Note: the PDK is modified. The flow below ran on ASAP7 with modified .lib files, in which the cells' delays, pin capacitances and power were randomly rescaled. The results are therefore not those of the original ASAP7. The other PDK files (.lef, .gds, wire RC) are unchanged.

## config.mk

```make
export PLATFORM = asap7
export DESIGN_NAME = pipe_stage_reg
export DESIGN_NICKNAME = d
export VERILOG_FILES = /design/src/rtl/cpu_pkg.sv /design/src/rtl/sat_counter.sv /design/src/rtl/pipe_stage_reg.sv
export SDC_FILE = /design/constraint.sdc
export NUM_CORES = 1
export LEC_CHECK = 0
export BUFFER_PORTS_ARGS = -buffer_cell BUFx4_ASAP7_75t_R
export CAP_MARGIN = 20
export CELL_PAD_IN_SITES_DETAIL_PLACEMENT = 0
export CELL_PAD_IN_SITES_GLOBAL_PLACEMENT = 2
export CORE_MARGIN = 2
export CORE_UTILIZATION = 26
export CORNER = TC
export CTS_CLUSTER_SIZE = 24
export DETAILED_ROUTE_END_ITERATION = 10
export GPL_ROUTABILITY_DRIVEN = 0
export GPL_TIMING_DRIVEN = 0
export MAX_ROUTING_LAYER = M5
export PLACE_DENSITY_LB_ADDON = 0.1
export SLEW_MARGIN = 20
export SYNTH_ARGS = -nofsm -noshare
export SYNTH_HDL_FRONTEND = slang
export SYNTH_SLANG_ARGS = --single-unit
export TC_NLDM_LIB_FILES = /design/modified/asap7sc7p5t_AO_RVT_TT_nldm_211120.lib /design/modified/asap7sc7p5t_INVBUF_RVT_TT_nldm_220122.lib /design/modified/asap7sc7p5t_OA_RVT_TT_nldm_211120.lib /design/modified/asap7sc7p5t_SIMPLE_RVT_TT_nldm_211120.lib /design/modified/asap7sc7p5t_SEQ_RVT_TT_nldm_220123.lib
```

## constraint.sdc

```tcl
# times in ps, capacitances in fF
create_clock -name clk -period 265 [get_ports clk]
set_clock_uncertainty 5 [all_clocks]
set_input_delay 13.25 -clock clk [delete_from_list [all_inputs] [get_ports clk]]
set_output_delay 13.25 -clock clk [all_outputs]
set_load 2 [all_outputs]
```

## src/rtl/cpu_pkg.sv

```systemverilog
// Shared definitions for the 5-stage MIPS core.
// Holds the exception code constants, reset defaults and the stage payload layout.
package cpu_pkg;

   localparam logic [4:0]  EXC_NONE   = 5'd0;
   localparam logic [31:0] REQ_PC_DEF = 32'h0000_4180;
   localparam int          TNEW_W_DEF = 2;

   // Standard payload carried between stages; the instantiator packs it into in_payload.
   typedef struct packed {
      logic [31:0] alu_result;
      logic [31:0] rd2;
      logic [31:0] imm32;
      logic [4:0]  rt;
      logic [4:0]  rs;
      logic [21:0] ctrl;
   } stage_payload_t;

   localparam int STAGE_PAYLOAD_W = $bits(stage_payload_t);

endpackage

```

## src/rtl/sat_counter.sv

```systemverilog
// Saturating up-counter with synchronous clear; sticks at all-ones, never wraps.
// Latency 1 cycle; clear has priority over inc, no backpressure.
module sat_counter #(
   parameter int CNT_W = 16
) (
   input  logic             clk,
   input  logic             clear,
   input  logic             inc,
   output logic [CNT_W-1:0] cnt
);

   always_ff @(posedge clk) begin
      if (clear) begin
         cnt <= '0;
      end else if (inc && (cnt != {CNT_W{1'b1}})) begin
         cnt <= cnt + 1'b1;
      end
   end

endmodule

```

## src/rtl/pipe_stage_reg.sv

```systemverilog
// Inter-stage pipeline register with stall, flush, exception clear and bubble counting.
// Latency 1 cycle; en=0 holds every output, priority reset > req > flush > hold > load.
module pipe_stage_reg
   import cpu_pkg::*;
#(
   parameter int          DATA_W   = 128,
   parameter int          TNEW_W   = TNEW_W_DEF,
   parameter bit          DEC_TNEW = 1'b1,
   parameter logic [31:0] REQ_PC   = REQ_PC_DEF,
   parameter int          CNT_W    = 16
) (
   input  logic              clk,
   input  logic              reset,
   input  logic              en,
   input  logic              flush,
   input  logic              req,
   input  logic              in_valid,
   input  logic [31:0]       in_pc,
   input  logic              in_bd,
   input  logic [4:0]        in_exccode,
   input  logic [4:0]        in_exc_local,
   input  logic              in_regwrite,
   input  logic [4:0]        in_a3,
   input  logic [TNEW_W-1:0] in_tnew,
   input  logic [DATA_W-1:0] in_payload,
   output logic              out_valid,
   output logic [31:0]       out_pc,
   output logic              out_bd,
   output logic [4:0]        out_exccode,
   output logic              out_regwrite,
   output logic [4:0]        out_a3,
   output logic [TNEW_W-1:0] out_tnew,
   output logic [DATA_W-1:0] out_payload,
   output logic [CNT_W-1:0]  bubble_cnt
);

   logic [4:0]        exc_merged;
   logic [TNEW_W-1:0] tnew_next;
   logic              bubble_inc;

   // Earliest stage's exception wins over one raised here.
   assign exc_merged = (in_exccode != EXC_NONE) ? in_exccode : in_exc_local;

   always_comb begin
      tnew_next = '0;
      if (in_valid) begin
         if (DEC_TNEW) begin
            tnew_next = (in_tnew == '0) ? '0 : in_tnew - 1'b1;
         end else begin
            tnew_next = in_tnew;
         end
      end
   end

   assign bubble_inc = req || flush || (en && !in_valid);

   always_ff @(posedge clk) begin
      if (reset) begin
         out_valid    <= 1'b0;
         out_pc       <= '0;
         out_bd       <= 1'b0;
         out_exccode  <= EXC_NONE;
         out_regwrite <= 1'b0;
         out_a3       <= '0;
         out_tnew     <= '0;
         out_payload  <= '0;
      end else if (req) begin
         out_valid    <= 1'b0;
         out_pc       <= REQ_PC;
         out_bd       <= 1'b0;
         out_exccode  <= EXC_NONE;
         out_regwrite <= 1'b0;
         out_a3       <= '0;
         out_tnew     <= '0;
         out_payload  <= '0;
      end else if (flush) begin
         // PC/BD survive the bubble so EPC stays right if an interrupt lands on it.
         out_valid    <= 1'b0;
         out_pc       <= in_pc;
         out_bd       <= in_bd;
         out_exccode  <= EXC_NONE;
         out_regwrite <= 1'b0;
         out_a3       <= '0;
         out_tnew     <= '0;
         out_payload  <= '0;
      end else if (en) begin
         out_valid    <= in_valid;
         out_pc       <= in_pc;
         out_bd       <= in_bd;
         out_exccode  <= exc_merged;
         out_regwrite <= in_regwrite & in_valid;
         out_a3       <= in_valid ? in_a3 : 5'd0;
         out_tnew     <= tnew_next;
         out_payload  <= in_payload;
      end
   end

   sat_counter #(
      .CNT_W (CNT_W)
   ) u_bubble_cnt (
      .clk   (clk),
      .clear (reset),
      .inc   (bubble_inc),
      .cnt   (bubble_cnt)
   );

endmodule

```

## asap7_excerpts/config.mk

```make
# Excerpt of asap7/config.mk
# The design's config.mk overrides what is set with ?=.
export DONT_USE_CELLS          = *x1p*_ASAP7* *xp*_ASAP7*
export DONT_USE_CELLS          += SDF* ICG*
export IO_PLACER_H             ?= M4
export IO_PLACER_V             ?= M5
export MIN_ROUTING_LAYER       ?= M2
export MIN_CLK_ROUTING_LAYER   ?= M4
export MAX_ROUTING_LAYER       ?= M7
```

## asap7_excerpts/tech.lef

```lef
# Excerpt of asap7/lef/asap7_tech_1x_201209.lef
LAYER M2
  TYPE ROUTING ;
  DIRECTION HORIZONTAL ;
  WIDTH 0.018 ;
  PITCH 0.045 0.036 ;
END M2
LAYER M3
  TYPE ROUTING ;
  DIRECTION VERTICAL ;
  PITCH 0.036 ;
  WIDTH 0.018 ;
END M3
LAYER M4
  TYPE ROUTING ;
  DIRECTION HORIZONTAL ;
  PITCH 0.048 ;
  WIDTH 0.024 ;
END M4
LAYER M5
  TYPE ROUTING ;
  DIRECTION VERTICAL ;
  PITCH 0.048 ;
  WIDTH 0.024 ;
END M5
LAYER M6
  TYPE ROUTING ;
  DIRECTION HORIZONTAL ;
  PITCH 0.064 ;
  WIDTH 0.032 ;
END M6
LAYER M7
  TYPE ROUTING ;
  DIRECTION VERTICAL ;
  PITCH 0.064 ;
  WIDTH 0.032 ;
  TYPE ROUTING ;
  DIRECTION VERTICAL ;
END M7
# Excerpt of asap7/lef/asap7sc7p5t_28_R_1x_220121a.lef
SITE asap7sc7p5t
  CLASS CORE ;
  SIZE 0.054 BY 0.270 ;
END asap7sc7p5t
```

## asap7_excerpts/setRC.tcl

```tcl
# Excerpt of asap7/setRC.tcl
# Resistance in kohm and capacitance in fF, per um of wire. Final timing uses extracted values instead.
set_layer_rc -layer M2 -resistance 4.62311E-02 -capacitance 1.84542E-01
set_layer_rc -layer M3 -resistance 3.63251E-02 -capacitance 1.53955E-01
set_layer_rc -layer M4 -resistance 2.03083E-02 -capacitance 1.89434E-01
set_layer_rc -layer M5 -resistance 1.93005E-02 -capacitance 1.71593E-01
set_layer_rc -layer M6 -resistance 1.18619E-02 -capacitance 1.76146E-01
set_layer_rc -layer M7 -resistance 1.25311E-02 -capacitance 1.47030E-01
set_wire_rc -signal -resistance 3.23151E-02 -capacitance 1.73323E-01
set_wire_rc -clock -resistance 5.13971E-02 -capacitance 1.44549E-01
```

## asap7_excerpts/modified/cells.lib

```liberty
/* Modified .lib (not the original ASAP7 values) */
/* An excerpt, not the whole library; the values are the modified ones that the flow read. Cells:
   for some kinds of gate, the type with the most instances after synthesis of the first run. It
   also covers part of the worst setup path after synthesis of the first run. Some of that path's
   arcs have their delay table, with only the index points near the path's slews and loads. Further
   tables are examples, with their first few index points only. Units and nominal conditions, the
   same in each file, are given once. Everything else is left out. */
/* /design/modified/asap7sc7p5t_AO_RVT_TT_nldm_211120.lib (modified) */
library (asap7sc7p5t_AO_RVT_TT_nldm_211120) {
  delay_model : table_lookup;
  capacitive_load_unit (1,ff);
  leakage_power_unit : "1pW";
  time_unit : "1ps";
  voltage_unit : "1V";
  input_threshold_pct_fall : 50;
  input_threshold_pct_rise : 50;
  nom_voltage : 0.7;
  output_threshold_pct_fall : 50;
  output_threshold_pct_rise : 50;
  slew_lower_threshold_pct_fall : 10;
  slew_lower_threshold_pct_rise : 10;
  slew_upper_threshold_pct_fall : 90;
  slew_upper_threshold_pct_rise : 90;
  lu_table_template (delay_template_7x7_x1) {
    variable_1 : input_net_transition;
    variable_2 : total_output_net_capacitance;
  }
  cell (AO21x1_ASAP7_75t_R) {
    area : 0.08748;
    leakage_power () {
      value : 42.4665;
    }
    pin (Y) {
      direction : output;
      function : "(A1 * A2) + (B)";
      max_capacitance : 46.08;
      timing () {
        related_pin : "A1";
        timing_sense : positive_unate;
        timing_type : combinational;
        cell_rise (delay_template_7x7_x1) {
          index_1 ("5, 10");
          index_2 ("0.72, 1.44, 2.88");
          values ( \
            "15.4822, 18.521, 24.0427", \
            "16.511, 19.5483, 25.0649" \
          );
        }
      }
    }
    pin (A1) {
      direction : input;
      capacitance : 0.772875;
    }
    pin (A2) {
      direction : input;
      capacitance : 0.792328;
    }
    pin (B) {
      direction : input;
      capacitance : 0.793324;
    }
  }
}
/* /design/modified/asap7sc7p5t_INVBUF_RVT_TT_nldm_220122.lib (modified) */
library (asap7sc7p5t_INVBUF_RVT_TT_nldm_211120) {
  lu_table_template (delay_template_7x7_x1) {
    variable_1 : input_net_transition;
    variable_2 : total_output_net_capacitance;
  }
  power_lut_template (power_template_7x7_x1) {
    variable_1 : input_transition_time;
    variable_2 : total_output_net_capacitance;
  }
  cell (BUFx2_ASAP7_75t_R) {
    area : 0.0729;
    leakage_power () {
      value : 60.0274;
    }
    pin (Y) {
      direction : output;
      function : "A";
      max_capacitance : 92.16;
      timing () {
        related_pin : "A";
        timing_sense : positive_unate;
        timing_type : combinational;
        cell_rise (delay_template_7x7_x1) {
          index_1 ("5, 10, 20");
          index_2 ("1.44, 2.88");
          values ( \
            "20.2241, 24.1837", \
            "22.3471, 26.2235", \
            "26.2051, 30.1077" \
          );
        }
      }
    }
    pin (A) {
      direction : input;
      capacitance : 0.587707;
    }
  }
  cell (INVx1_ASAP7_75t_R) {
    area : 0.04374;
    leakage_power () {
      value : 21.4867;
    }
    pin (Y) {
      direction : output;
      function : "!A";
      max_capacitance : 46.08;
      timing () {
        related_pin : "A";
        timing_sense : negative_unate;
        timing_type : combinational;
        cell_rise (delay_template_7x7_x1) {
          index_1 ("5, 10, 20");
          index_2 ("0.72, 1.44, 2.88");
          values ( \
            "4.69686, 6.69205, 10.5913", \
            "5.91556, 7.89881, 11.7728", \
            "7.88338, 10.3826, 14.3919" \
          );
        }
      }
      internal_power () {
        related_pin : "A";
        rise_power (power_template_7x7_x1) {
          index_1 ("5, 10, 20");
          index_2 ("0.72, 1.44, 2.88");
          values ( \
            "0.21519, 0.22082, 0.224624", \
            "0.205739, 0.211051, 0.212678", \
            "0.202426, 0.205784, 0.212458" \
          );
        }
      }
    }
    pin (A) {
      direction : input;
      capacitance : 0.607529;
    }
  }
}
/* /design/modified/asap7sc7p5t_OA_RVT_TT_nldm_211120.lib (modified) */
library (asap7sc7p5t_OA_RVT_TT_nldm_211120) {
  lu_table_template (delay_template_7x7_x1) {
    variable_1 : input_net_transition;
    variable_2 : total_output_net_capacitance;
  }
  power_lut_template (power_template_7x7_x1) {
    variable_1 : input_transition_time;
    variable_2 : total_output_net_capacitance;
  }
  cell (OA211x2_ASAP7_75t_R) {
    area : 0.11664;
    leakage_power () {
      value : 112.497;
    }
    pin (Y) {
      direction : output;
      function : "(A1 * B * C) + (A2 * B * C)";
      max_capacitance : 92.16;
      timing () {
        related_pin : "A1";
        timing_sense : positive_unate;
        timing_type : combinational;
        cell_rise (delay_template_7x7_x1) {
          index_1 ("5, 10");
          index_2 ("1.44, 2.88, 5.76");
          values ( \
            "17.9739, 20.8344, 25.6102", \
            "18.9366, 21.8007, 26.5709" \
          );
        }
      }
      internal_power () {
        related_pin : "C";
        when : "(!A1 * A2 * B)";
        rise_power (power_template_7x7_x1) {
          index_1 ("5, 10, 20");
          index_2 ("1.44, 2.88");
          values ( \
            "0.197047, 0.20352", \
            "0.194983, 0.201601", \
            "0.193513, 0.199624" \
          );
        }
      }
    }
    pin (A1) {
      direction : input;
      capacitance : 0.644281;
    }
    pin (A2) {
      direction : input;
      capacitance : 0.682319;
    }
    pin (B) {
      direction : input;
      capacitance : 0.519832;
    }
    pin (C) {
      direction : input;
      capacitance : 0.533879;
    }
  }
}
/* /design/modified/asap7sc7p5t_SIMPLE_RVT_TT_nldm_211120.lib (modified) */
library (asap7sc7p5t_SIMPLE_RVT_TT_nldm_211120) {
  lu_table_template (delay_template_7x7_x1) {
    variable_1 : input_net_transition;
    variable_2 : total_output_net_capacitance;
  }
  cell (AND3x1_ASAP7_75t_R) {
    area : 0.08748;
    leakage_power () {
      value : 52.3952;
    }
    pin (Y) {
      direction : output;
      function : "(A * B * C)";
      max_capacitance : 46.08;
    }
    pin (A) {
      direction : input;
      capacitance : 0.861042;
    }
    pin (B) {
      direction : input;
      capacitance : 0.807402;
    }
    pin (C) {
      direction : input;
      capacitance : 0.806343;
    }
  }
  cell (AND3x2_ASAP7_75t_R) {
    area : 0.10206;
    pin (Y) {
      direction : output;
      function : "(A * B * C)";
      max_capacitance : 92.16;
      timing () {
        related_pin : "B";
        timing_sense : positive_unate;
        timing_type : combinational;
        cell_rise (delay_template_7x7_x1) {
          index_1 ("10, 20, 40");
          index_2 ("1.44, 2.88, 5.76");
          values ( \
            "23.8288, 27.2982, 33.0559", \
            "25.7322, 29.1868, 34.9395", \
            "29.3437, 32.8143, 38.5697" \
          );
        }
      }
    }
    pin (A) {
      direction : input;
      capacitance : 0.862069;
    }
    pin (B) {
      direction : input;
      capacitance : 0.804175;
    }
    pin (C) {
      direction : input;
      capacitance : 0.852806;
    }
  }
  cell (NAND2x1_ASAP7_75t_R) {
    area : 0.08748;
    leakage_power () {
      value : 52.9166;
    }
    pin (Y) {
      direction : output;
      function : "(!A) + (!B)";
      max_capacitance : 46.08;
    }
    pin (A) {
      direction : input;
      capacitance : 1.0991;
    }
    pin (B) {
      direction : input;
      capacitance : 1.09927;
    }
  }
  cell (NAND3x2_ASAP7_75t_R) {
    area : 0.2916;
    pin (Y) {
      direction : output;
      function : "(!A) + (!B) + (!C)";
      max_capacitance : 92.16;
      timing () {
        related_pin : "B";
        timing_sense : negative_unate;
        timing_type : combinational;
        cell_rise (delay_template_7x7_x1) {
          index_1 ("20, 40, 80");
          index_2 ("1.44, 2.88, 5.76, 11.52");
          values ( \
            "18.3033, 21.5245, 27.6199, 39.6317", \
            "24.5437, 28.6027, 35.3061, 47.3326", \
            "33.7748, 38.9836, 48.1612, 62.7231" \
          );
        }
      }
    }
    pin (A) {
      direction : input;
      capacitance : 2.93466;
    }
    pin (B) {
      direction : input;
      capacitance : 2.86865;
    }
    pin (C) {
      direction : input;
      capacitance : 2.64698;
    }
  }
  cell (NOR2x1_ASAP7_75t_R) {
    area : 0.08748;
    leakage_power () {
      value : 36.1076;
    }
    pin (Y) {
      direction : output;
      function : "(!A * !B)";
      max_capacitance : 46.08;
      timing () {
        related_pin : "A";
        timing_sense : negative_unate;
        timing_type : combinational;
        cell_rise (delay_template_7x7_x1) {
          index_1 ("5, 10, 20");
          index_2 ("0.72, 1.44");
          values ( \
            "6.17244, 8.03836", \
            "7.17242, 9.05307", \
            "8.76012, 10.8528" \
          );
        }
      }
    }
    pin (A) {
      direction : input;
      capacitance : 1.05143;
    }
    pin (B) {
      direction : input;
      capacitance : 1.06804;
    }
  }
  cell (OR4x2_ASAP7_75t_R) {
    area : 0.11664;
    leakage_power () {
      value : 65.2657;
    }
    pin (Y) {
      direction : output;
      function : "(A) + (B) + (C) + (D)";
      max_capacitance : 92.16;
      timing () {
        related_pin : "C";
        timing_sense : positive_unate;
        timing_type : combinational;
        cell_rise (delay_template_7x7_x1) {
          index_1 ("20, 40");
          index_2 ("1.44, 2.88");
          values ( \
            "19.0278, 21.8857", \
            "23.8285, 26.7406" \
          );
        }
      }
      timing () {
        related_pin : "D";
        timing_sense : positive_unate;
        timing_type : combinational;
        cell_fall (delay_template_7x7_x1) {
          index_1 ("20, 40");
          index_2 ("2.88, 5.76, 11.52");
          values ( \
            "46.6825, 53.2154, 63.7627", \
            "49.6522, 56.1634, 66.7422" \
          );
        }
      }
    }
    pin (A) {
      direction : input;
      capacitance : 0.855723;
    }
    pin (B) {
      direction : input;
      capacitance : 0.794271;
    }
    pin (C) {
      direction : input;
      capacitance : 0.789587;
    }
    pin (D) {
      direction : input;
      capacitance : 0.814663;
    }
  }
  cell (XNOR2x2_ASAP7_75t_R) {
    area : 0.16038;
    leakage_power () {
      value : 115.903;
    }
    pin (Y) {
      direction : output;
      function : "(A * B) + (!A * !B)";
      max_capacitance : 92.16;
      timing () {
        related_pin : "A";
        timing_sense : positive_unate;
        timing_type : combinational;
        when : "B";
        cell_rise (delay_template_7x7_x1) {
          index_1 ("5, 10");
          index_2 ("1.44, 2.88");
          values ( \
            "14.7471, 17.2359", \
            "15.5247, 18.0131" \
          );
        }
      }
    }
    pin (A) {
      direction : input;
      capacitance : 1.43953;
    }
    pin (B) {
      direction : input;
      capacitance : 1.39172;
    }
  }
}
/* /design/modified/asap7sc7p5t_SEQ_RVT_TT_nldm_220123.lib (modified) */
library (asap7sc7p5t_SEQ_RVT_TT_nldm_220123) {
  lu_table_template (delay_template_7x7) {
    variable_1 : input_net_transition;
    variable_2 : total_output_net_capacitance;
  }
  power_lut_template (passive_power_template_7x1) {
    variable_1 : input_transition_time;
  }
  cell (DFFHQNx1_ASAP7_75t_R) {
    area : 0.2916;
    leakage_power () {
      value : 85.0027;
    }
    pin (QN) {
      direction : output;
      function : "IQN";
      max_capacitance : 46.08;
      timing () {
        related_pin : "CLK";
        timing_sense : non_unate;
        timing_type : rising_edge;
        cell_fall (delay_template_7x7) {
          index_1 ("5, 10, 20");
          index_2 ("1.44, 2.88");
          values ( \
            "48.6039, 56.5871", \
            "50.2718, 58.2558", \
            "53.4138, 61.3961" \
          );
        }
      }
    }
    pin (CLK) {
      direction : input;
      capacitance : 0.50322;
      internal_power () {
        when : "(!D * !QN)";
        fall_power (passive_power_template_7x1) {
          index_1 ("5, 10, 20");
          values ( \
            "0.872232, 0.867016, 0.858049" \
          );
        }
      }
    }
    pin (D) {
      direction : input;
      capacitance : 0.592351;
    }
    ff (IQN,IQNN) {
      clocked_on : "CLK";
      next_state : "!D";
    }
  }
}
```

(results with the modified .lib)
The excerpt's cells in the synthesized netlist of the first run:

Instances and area
* INVx1: count 329, area of all instances 14.390 sq um
* DFFHQNx1: count 191, area of all instances 55.696 sq um
* OA211x2: count 166, area of all instances 19.362 sq um
* NAND2x1: count 164, area of all instances 14.347 sq um
* BUFx2: count 59, area of all instances 4.301 sq um
* NOR2x1: count 15, area of all instances 1.312 sq um
* AO21x1: count 12, area of all instances 1.050 sq um
* AND3x1: count 11, area of all instances 0.962 sq um
* XNOR2x2: count 4, area of all instances 0.642 sq um
* OR4x2: count 3, area of all instances 0.350 sq um
* AND3x2: count 2, area of all instances 0.204 sq um
* NAND3x2: count 1, area of all instances 0.292 sq um
* types not in the excerpt (15): count 45, area of all instances 5.045 sq um
* total: count 1002, area of all instances 117.952 sq um

Cell delays on the worst setup path before layout of the first run:

OpenSTA, ideal clock, no wires.

* path kind: register to register
* clock arrival at the launching flip-flop: 0.0 ps

Arc by arc
* DFFHQNx1: pins CLK to QN, transitions rise to fall, slew at the input 0.0 ps, output load 2.72 fF, cell delay 54.0 ps, arrival at the output 54.0 ps
* OR5x2: pins D to Y, transitions fall to fall, slew at the input 32.5 ps, output load 4.95 fF, cell delay 62.8 ps, arrival at the output 116.9 ps
* OR4x2: pins D to Y, transitions fall to fall, slew at the input 29.2 ps, output load 8.19 fF, cell delay 59.0 ps, arrival at the output 175.9 ps
* NAND3x2: pins B to Y, transitions fall to rise, slew at the input 35.7 ps, output load 3.08 fF, cell delay 27.5 ps, arrival at the output 203.4 ps
* OR4x2: pins C to Y, transitions rise to rise, slew at the input 29.2 ps, output load 2.14 fF, cell delay 22.6 ps, arrival at the output 226.1 ps
* AND3x2: pins B to Y, transitions rise to rise, slew at the input 12.1 ps, output load 0.59 fF, cell delay 22.2 ps, arrival at the output 248.3 ps

* arrival time: 248.3 ps
* data required time: 241.8 ps
* slack: -6.5 ps

(results with the modified .lib)
==> out/summary.txt, run 1 <==
CTS buffer count -> 17
I/O Buffers -> 373
reg2reg path depth -> 5
fraction of layout cells with a size suffix above 1 -> 65.4%
Critical-path top delay cell -> DFFHQNx1
drt first pass iters -> 4
CTS tree -> done
Distinct cells, synth -> 27
post-synthesis simple-gate area fraction -> 16.7%
vias in the first global route -> 10629
asr flop ratio synth -> 0%
Sum Neg Setup Slack -> 0 ps
sequential share of the synthesized area -> 47.2%
ranking of synthesized cells by area -> DFFHQNx1, OA211x2, INVx1
pwr dens -> 13000 nW/µm²
failing checks -> negative hold slack
I/O Pins -> 376
Crit. End Element -> register
Ys Warns -> 1
largest family of logic cells by synthesized area -> compound AO/OA/AOI/OAI gates
compound-gate portion of the synthesized area -> 19.7%
FILL cells -> 2636
post-layout minimum cycle time -> 263 ps
HP Start -> in_pc[15]
DRC -> 0
Synth-to-Final Area Change -> 85.6%
flop2flop setup slack -> 2 ps
CP startpoint kind -> register
worst vdd ir -> 0.00774 V
Antenna Cells -> 0
clock root cell -> BUFx4
Finished Cell Area -> 219 µm²
HPWL after DPL -> 3.15 mm
die width -> 25.3 µm
Pins Over Slew Limit -> 0
mapped cell area -> 118 µm²
Die Y -> 25.3 µm
Clock Sink Count -> 191
Total GRT Usage -> 10.2%
Top FF cell, synth -> DFFHQNx1
pin count of the biggest net entering global routing -> 17
final setup vio count -> 0
Reg-to-Reg Start -> u_bubble_cnt.cnt[2]
Slew @ Worst Pin -> 88.5 ps
mean post-synth cell area -> 0.118 µm²
adder-cell share of the synthesized area -> 0%
hold depth -> 5
Syn Nets -> 1187
CP Max Fanout -> 6
Critical Path RT -> 362 ps
Static Leak -> 105 nW
core area -> 447 µm²
total grt overflow -> 0
CP Cell Sequence -> OR5x2 -> OR4x2 -> NAND3x2 -> OR3x2 -> AND3x2
top-count cell post-synth -> INVx1
placed instance area -> 161 µm²
Hold Violations, Final -> 26
final hold slack -> -11.8 ps
max cap viols -> 0
area of the die -> 640 µm²
Routed WL -> 4.40 mm
num rows -> 78
drt first-iter violations -> 158
register bit total from synthesis -> 191
initial core utilization -> 26.4%
status -> finished, violations left
area share of the largest cell type after synthesis -> 47.2%
fmax -> 3800 MHz
clk buf depth -> 2
Post-DRT Antenna Nets -> 0
period utilization -> 99.3%
clock latency on the worst-skew pair -> 116 ps
Synth Instances -> 1002
crit path kind -> register to register
first-pass GRT wire length -> 6.10 mm
area leader, netlist -> DFFHQNx1
hold endpoint -> out_pc[15]
worst relative slew slack -> 72.3%
crit path DAT -> 360 ps
worst hold path type -> input pin to register
vias per cell -> 5.51
Critical Path Max Stage Delay -> 57 ps
FF-to-FF End -> u_bubble_cnt.cnt[10]
RSZ-0062 raised after global routing -> true
CTS H-tree depth -> 4
CTS clock-pin slew for the worst setup and hold paths -> 23 ps
WL/cell -> 1.93 µm
Layout Nets -> 2295
Synth top cells by count -> INVx1, DFFHQNx1, OA211x2
xor/xnor share of the synthesized area -> 0.544%
vias -> 12557
-- cell usage in the layout, fill, tap and decap left out, types with 2 or more instances in the layout --
master / instances
AND2x2: 5
AND3x1: 11
AND3x2: 2
AND4x1: 3
AO21x1: 12
AOI211x1: 2
AOI21x1: 2
AOI221x1: 2
BUFx10: 24
BUFx2: 760
BUFx3: 18
BUFx4: 370
BUFx6f: 3
BUFx8: 3
DFFHQNx1: 191
INVx1: 326
INVx2: 3
NAND2x1: 164
NOR2x1: 15
NOR3x1: 2
OA211x2: 166
OA21x2: 17
OR2x2: 2
OR3x2: 2
OR4x1: 3
OR4x2: 3
XNOR2x2: 4
-- how the worst max path moves through the flow --
stage | startpoint | to | slack, ps | depth (start not counted)
global route | u_bubble_cnt.cnt[4] | u_bubble_cnt.cnt[10] | -3 | 5
detailed placement | u_bubble_cnt.cnt[1] | u_bubble_cnt.cnt[14] | -19 | 5
CTS | u_bubble_cnt.cnt[1] | u_bubble_cnt.cnt[10] | -2 | 5
global placement | u_bubble_cnt.cnt[1] | u_bubble_cnt.cnt[14] | -21 | 5
finish | u_bubble_cnt.cnt[2] | u_bubble_cnt.cnt[10] | 2 | 5
floorplan | u_bubble_cnt.cnt[3] | u_bubble_cnt.cnt[14] | -5 | 5
-- metrics by stage --
step | utilization, % | total power [mW] | hold slack [ps] | setup WS [ps] | std cells
2_1_floorplan | - | 1.57 | 13.0 | -5.41 | 1002
3_3_place_gp | 35.9 | 1.75 | 46.4 | -20.9 | 1531
3_5_place_dp | 35.9 | 1.75 | 46.5 | -19.5 | 1531
4_1_cts | 42.7 | 2.74 | -69.0 | -2.08 | 1893
5_1_grt | 49.0 | 2.92 | -24.4 | -3.11 | 2278
6_report | 49.0 | 2.84 | -11.8 | 1.87 | 2278
-- area by class of cell --
cell class	instances	area, µm²	share of cell area, %
timing repair buffer	1089	90.7	41.4
sequential	191	55.7	25.4
multi-input combinational	423	43.6	19.9
inverter	329	14.4	6.59
clock buffer	31	5.74	2.62
tap	156	4.55	2.08
buffer	59	4.30	1.96
-- sequential cells by signal, summed over array words and instances (netlist names) --
name,flops
out_payload,128
out_pc,32
u_bubble_cnt.cnt,16
out_a3,5
out_exccode,5
out_tnew,2
out_bd,1
out_regwrite,1
out_valid,1
-- cell families after synthesis --
| logic type | after synthesis |
|---|---|
| DFF | 191 |
| xor gates and xnor gates | 4 |
| buffers and inverters | 388 |
| AOI/OAI and AO/OA | 202 |
| and+or+nand+nor | 217 |
-- where the power goes --
group,switching (mW),internal [mW]
Combinational,0.188,0.383
Clock,0.330,0.598
Sequential,0.0103,1.33
-- layer usage --
metal / global-route usage (%) / routed length, µm
M7: - / 0
M2: 16.2 / 1700
M4: 5.05 / 468
M6: - / 0
M3: 13.1 / 1900
M5: 4.85 / 327
-- repair_timing --
item / CTS / global route
setup buffers: 13 / 5
pin swaps: 6 / 4
endpoints found under the hold margin: 191 / 125
endpoints found under the setup margin: 13 / 8
gates resized for setup: 3 / 8
hold buffers: 318 / 380
-- worst max-delay path, delay by kind of cell, from the launching register on --
| kind | cells | cell delay, ps |
|---|---|---|
| and+or+nand+nor | 5 | 186 |
| DFF | 1 | 57 |
No activity file was read; power rests on OpenSTA's default activity.
==> run 2, diff against run 1 <==
ABC_AREA = 1   (was default)
CORE_UTILIZATION = 27   (was 26)
(results with the modified .lib)
==> out/summary.txt, run 2 <==
Setup WS pre-CTS -> 44.5 ps (+64.0 ps)
max cap viols -> 0 (unchanged)
post-cts sizing count -> 0 (-3)
register bit total from synthesis -> 191 (unchanged)
clock root cell -> BUFx8
I/O Pins -> 376 (unchanged)
num rows -> 79 (+1.3%)
flop2flop setup slack -> 37 ps (+35 ps)
ranking of synthesized cells by area -> DFFHQNx1, OA21x2, NOR2x1
DRC -> 0 (unchanged)
Syn Nets -> 1236 (+4.1%)
Critical Path RT -> 247 ps (-115 ps)
Synth Instances -> 1051 (+4.9%)
crit path DAT -> 227 ps (-132 ps)
Top FF cell, synth -> DFFHQNx1
Cell Count, Final, Fillers Out -> 2256 (-0.97%)
CP Max Fanout -> 4 (-2)
Synth-to-Final Area Change -> 76.9%
period utilization -> 92.7% (-6.6 points)
vias in the first global route -> 10888 (+2.4%)
Die Y -> 25.7 µm (+1.5%)
Routed WL -> 4.38 mm (-0.48%)
Distinct cells, synth -> 26 (-3.7%)
worst vdd ir -> 0.00971 V (+25%)
Regs by FF count -> out_payload: 128 flops, out_pc: 32 flops, u_bubble_cnt.cnt: 16 flops
initial core utilization -> 27.5% (+1.1 points)
core area -> 461 µm² (+3.1%)
vias per cell -> 5.42 (-1.6%)
Placed Cells -> 1584 (+3.5%)
area of the die -> 659 µm² (+3.0%)
commonest non-fill, non-tap cell in the layout -> BUFx2
Static Leak -> 113 nW (+7.9%)
Finished Cell Area -> 224 µm² (+2.5%)
worst hold path type -> input pin to register
clk buf depth -> 2 (unchanged)
fraction of layout cells with a size suffix above 1 -> 70.1% (+4.8 points)
area leader, netlist -> DFFHQNx1
Total GRT Usage -> 10.1% (-0.14 points)
Critical Path Max Stage Delay -> 73 ps (+15 ps)
max reg flops -> 128 (unchanged)
Layout Nets -> 2270 (-1.1%)
most frequent cells in the layout -> BUFx2, BUFx4, INVx1
Hold Violations, Final -> 0 (-100%)
Antenna Cells -> 0 (unchanged)
Clock Sink Count -> 191 (unchanged)
drt first-iter violations -> 110 (-30%)
status -> finished clean
CTS buffer count -> 17 (unchanged)
sequential standard cell area -> 55.7 µm² (unchanged)
die width -> 25.7 µm (+1.5%)
mean post-synth cell area -> 0.121 µm² (+2.6%)
top-count cell post-synth -> INVx1
RSZ-0062 raised after global routing -> false
Slew @ Worst Pin -> 83.4 ps (-5.15 ps)
Pins Over Slew Limit -> 0 (unchanged)
CTS H-tree depth -> 4 (unchanged)
pwr dens -> 13800 nW/µm² (+6.6%)
final setup vio count -> 0 (unchanged)
WP buf/inv -> 2 (+2)
FILL cells -> 2653 (+0.64%)
total grt overflow -> 0 (unchanged)
CP Cell Sequence -> INVx1 -> BUFx4
drt first pass iters -> 4 (unchanged)
placed instance area -> 170 µm² (+5.7%)
area of the multi-input gates -> 56.2 µm² (+29%)
Top delay family on crit path -> flip-flops
CTS tree -> done
mapped cell area -> 127 µm² (+7.6%)
HPWL after DPL -> 3.26 mm (+3.4%)
post-layout minimum cycle time -> 246 ps (-17.5 ps)
Sum Neg Setup Slack -> 0 ps (unchanged)
crit path kind -> register to primary output
I/O Buffers -> 375 (+0.54%)
worst setup margin -> 19.3 ps (+17.5 ps)
Post-DRT Antenna Nets -> 0 (unchanged)
first-pass GRT wire length -> 6.24 mm (+2.2%)
Ys Warns -> 1 (unchanged)
fmax -> 4070 MHz (+7.1%)
Synth top cells by count -> INVx1, OA21x2, DFFHQNx1
worst relative slew slack -> 73.9% (+1.6 points)
area share of the largest cell type after synthesis -> 43.9% (-3.3 points)
largest register by flop count -> out_payload
sequential share of the synthesized area -> 43.9% (-3.3 points)
asr flop ratio synth -> 0% (unchanged)
vias -> 12233 (-2.6%)
Crit. End Element -> primary output
final hold slack -> 5.38 ps (+17.2 ps)
Critical-path top delay cell -> DFFHQNx1
clock latency on the worst-skew pair -> 105 ps (-11 ps)
pin count of the biggest net entering global routing -> 17 (unchanged)
WL/cell -> 1.94 µm (+0.49%)
CP startpoint kind -> register
CTS clock-pin slew for the worst setup and hold paths -> 19 ps (-3 ps)
run 2: cell types whose count changed after synthesis, sizes merged, moves of 9 or more:
| cell | change |
|---|---|
| OA21 | +191 |
| NOR2 | +169 |
| OA211 | -166 |
| NAND2 | -158 |
| AND2 | +136 |
| INV | -109 |
| AND3 | -10 |
| OAI21 | +9 |
run 2: worst min-delay path, cell delays in order:
cell    delay, ps
BUFx2          17
BUFx4          28
BUFx2          21
BUFx3          33
NOR3x1         13
run 2: path summary, 6_finish.rpt:
kind                       start                   to  cells past startpoint
max reg2reg  u_bubble_cnt.cnt[8]  u_bubble_cnt.cnt[3]                     10
min                        reset  u_bubble_cnt.cnt[7]                      5
max          u_bubble_cnt.cnt[8]        bubble_cnt[8]                      2
min reg2reg            out_pc[6]            out_pc[6]                      2
run 2: metal layers:
metal	track usage (%)	wire, µm
M7	-	0
M3	13.6	1960
M5	4.73	326
M2	15.1	1670
M4	5.16	425
M6	-	0
run 2: what timing repair did:
item                       in CTS  in global routing
hold endpoints to repair      191                106
setup buffers                   0                  0
hold buffers                  324                316
setup endpoints to repair       0                  0
run 2: area by class of cell:
type	instances	area share [%]
buffer	57	2.31
tap	158	2.05
clock buffer	29	3.46
inverter	220	4.35
clock inverter	3	0.123
timing repair buffer	1015	37.8
multi-input combinational	583	25.1
sequential	191	24.8
run 2: kinds of logic (layout without fill, tap and decap cells):
| family | after synthesis | count (layout) | share of synthesized area [%] |
|---|---|---|---|
| buffers and inverters | 277 | 1324 | 11.8 |
| AND/OR/NAND/NOR | 350 | 350 | 25.3 |
| XOR/XNOR | 1 | 1 | 0.126 |
| flip-flops | 191 | 191 | 43.9 |
| AO/OA/AOI/OAI | 232 | 232 | 18.9 |
run 2: power by group:
part	total, mW	internal (mW)	switching, mW
Sequential	1.35	1.33	0.0111
Combinational	0.534	0.364	0.169
Clock	1.23	0.842	0.387
Total	3.11	2.54	0.567
run 2: stage by stage:
step	utilization, %	total power, mW
after global routing	48.7	3.17
after CTS	43.7	3.04
after detailed placement	36.8	1.74
after floorplan	-	1.57
after global placement	36.8	1.74
final	48.7	3.11
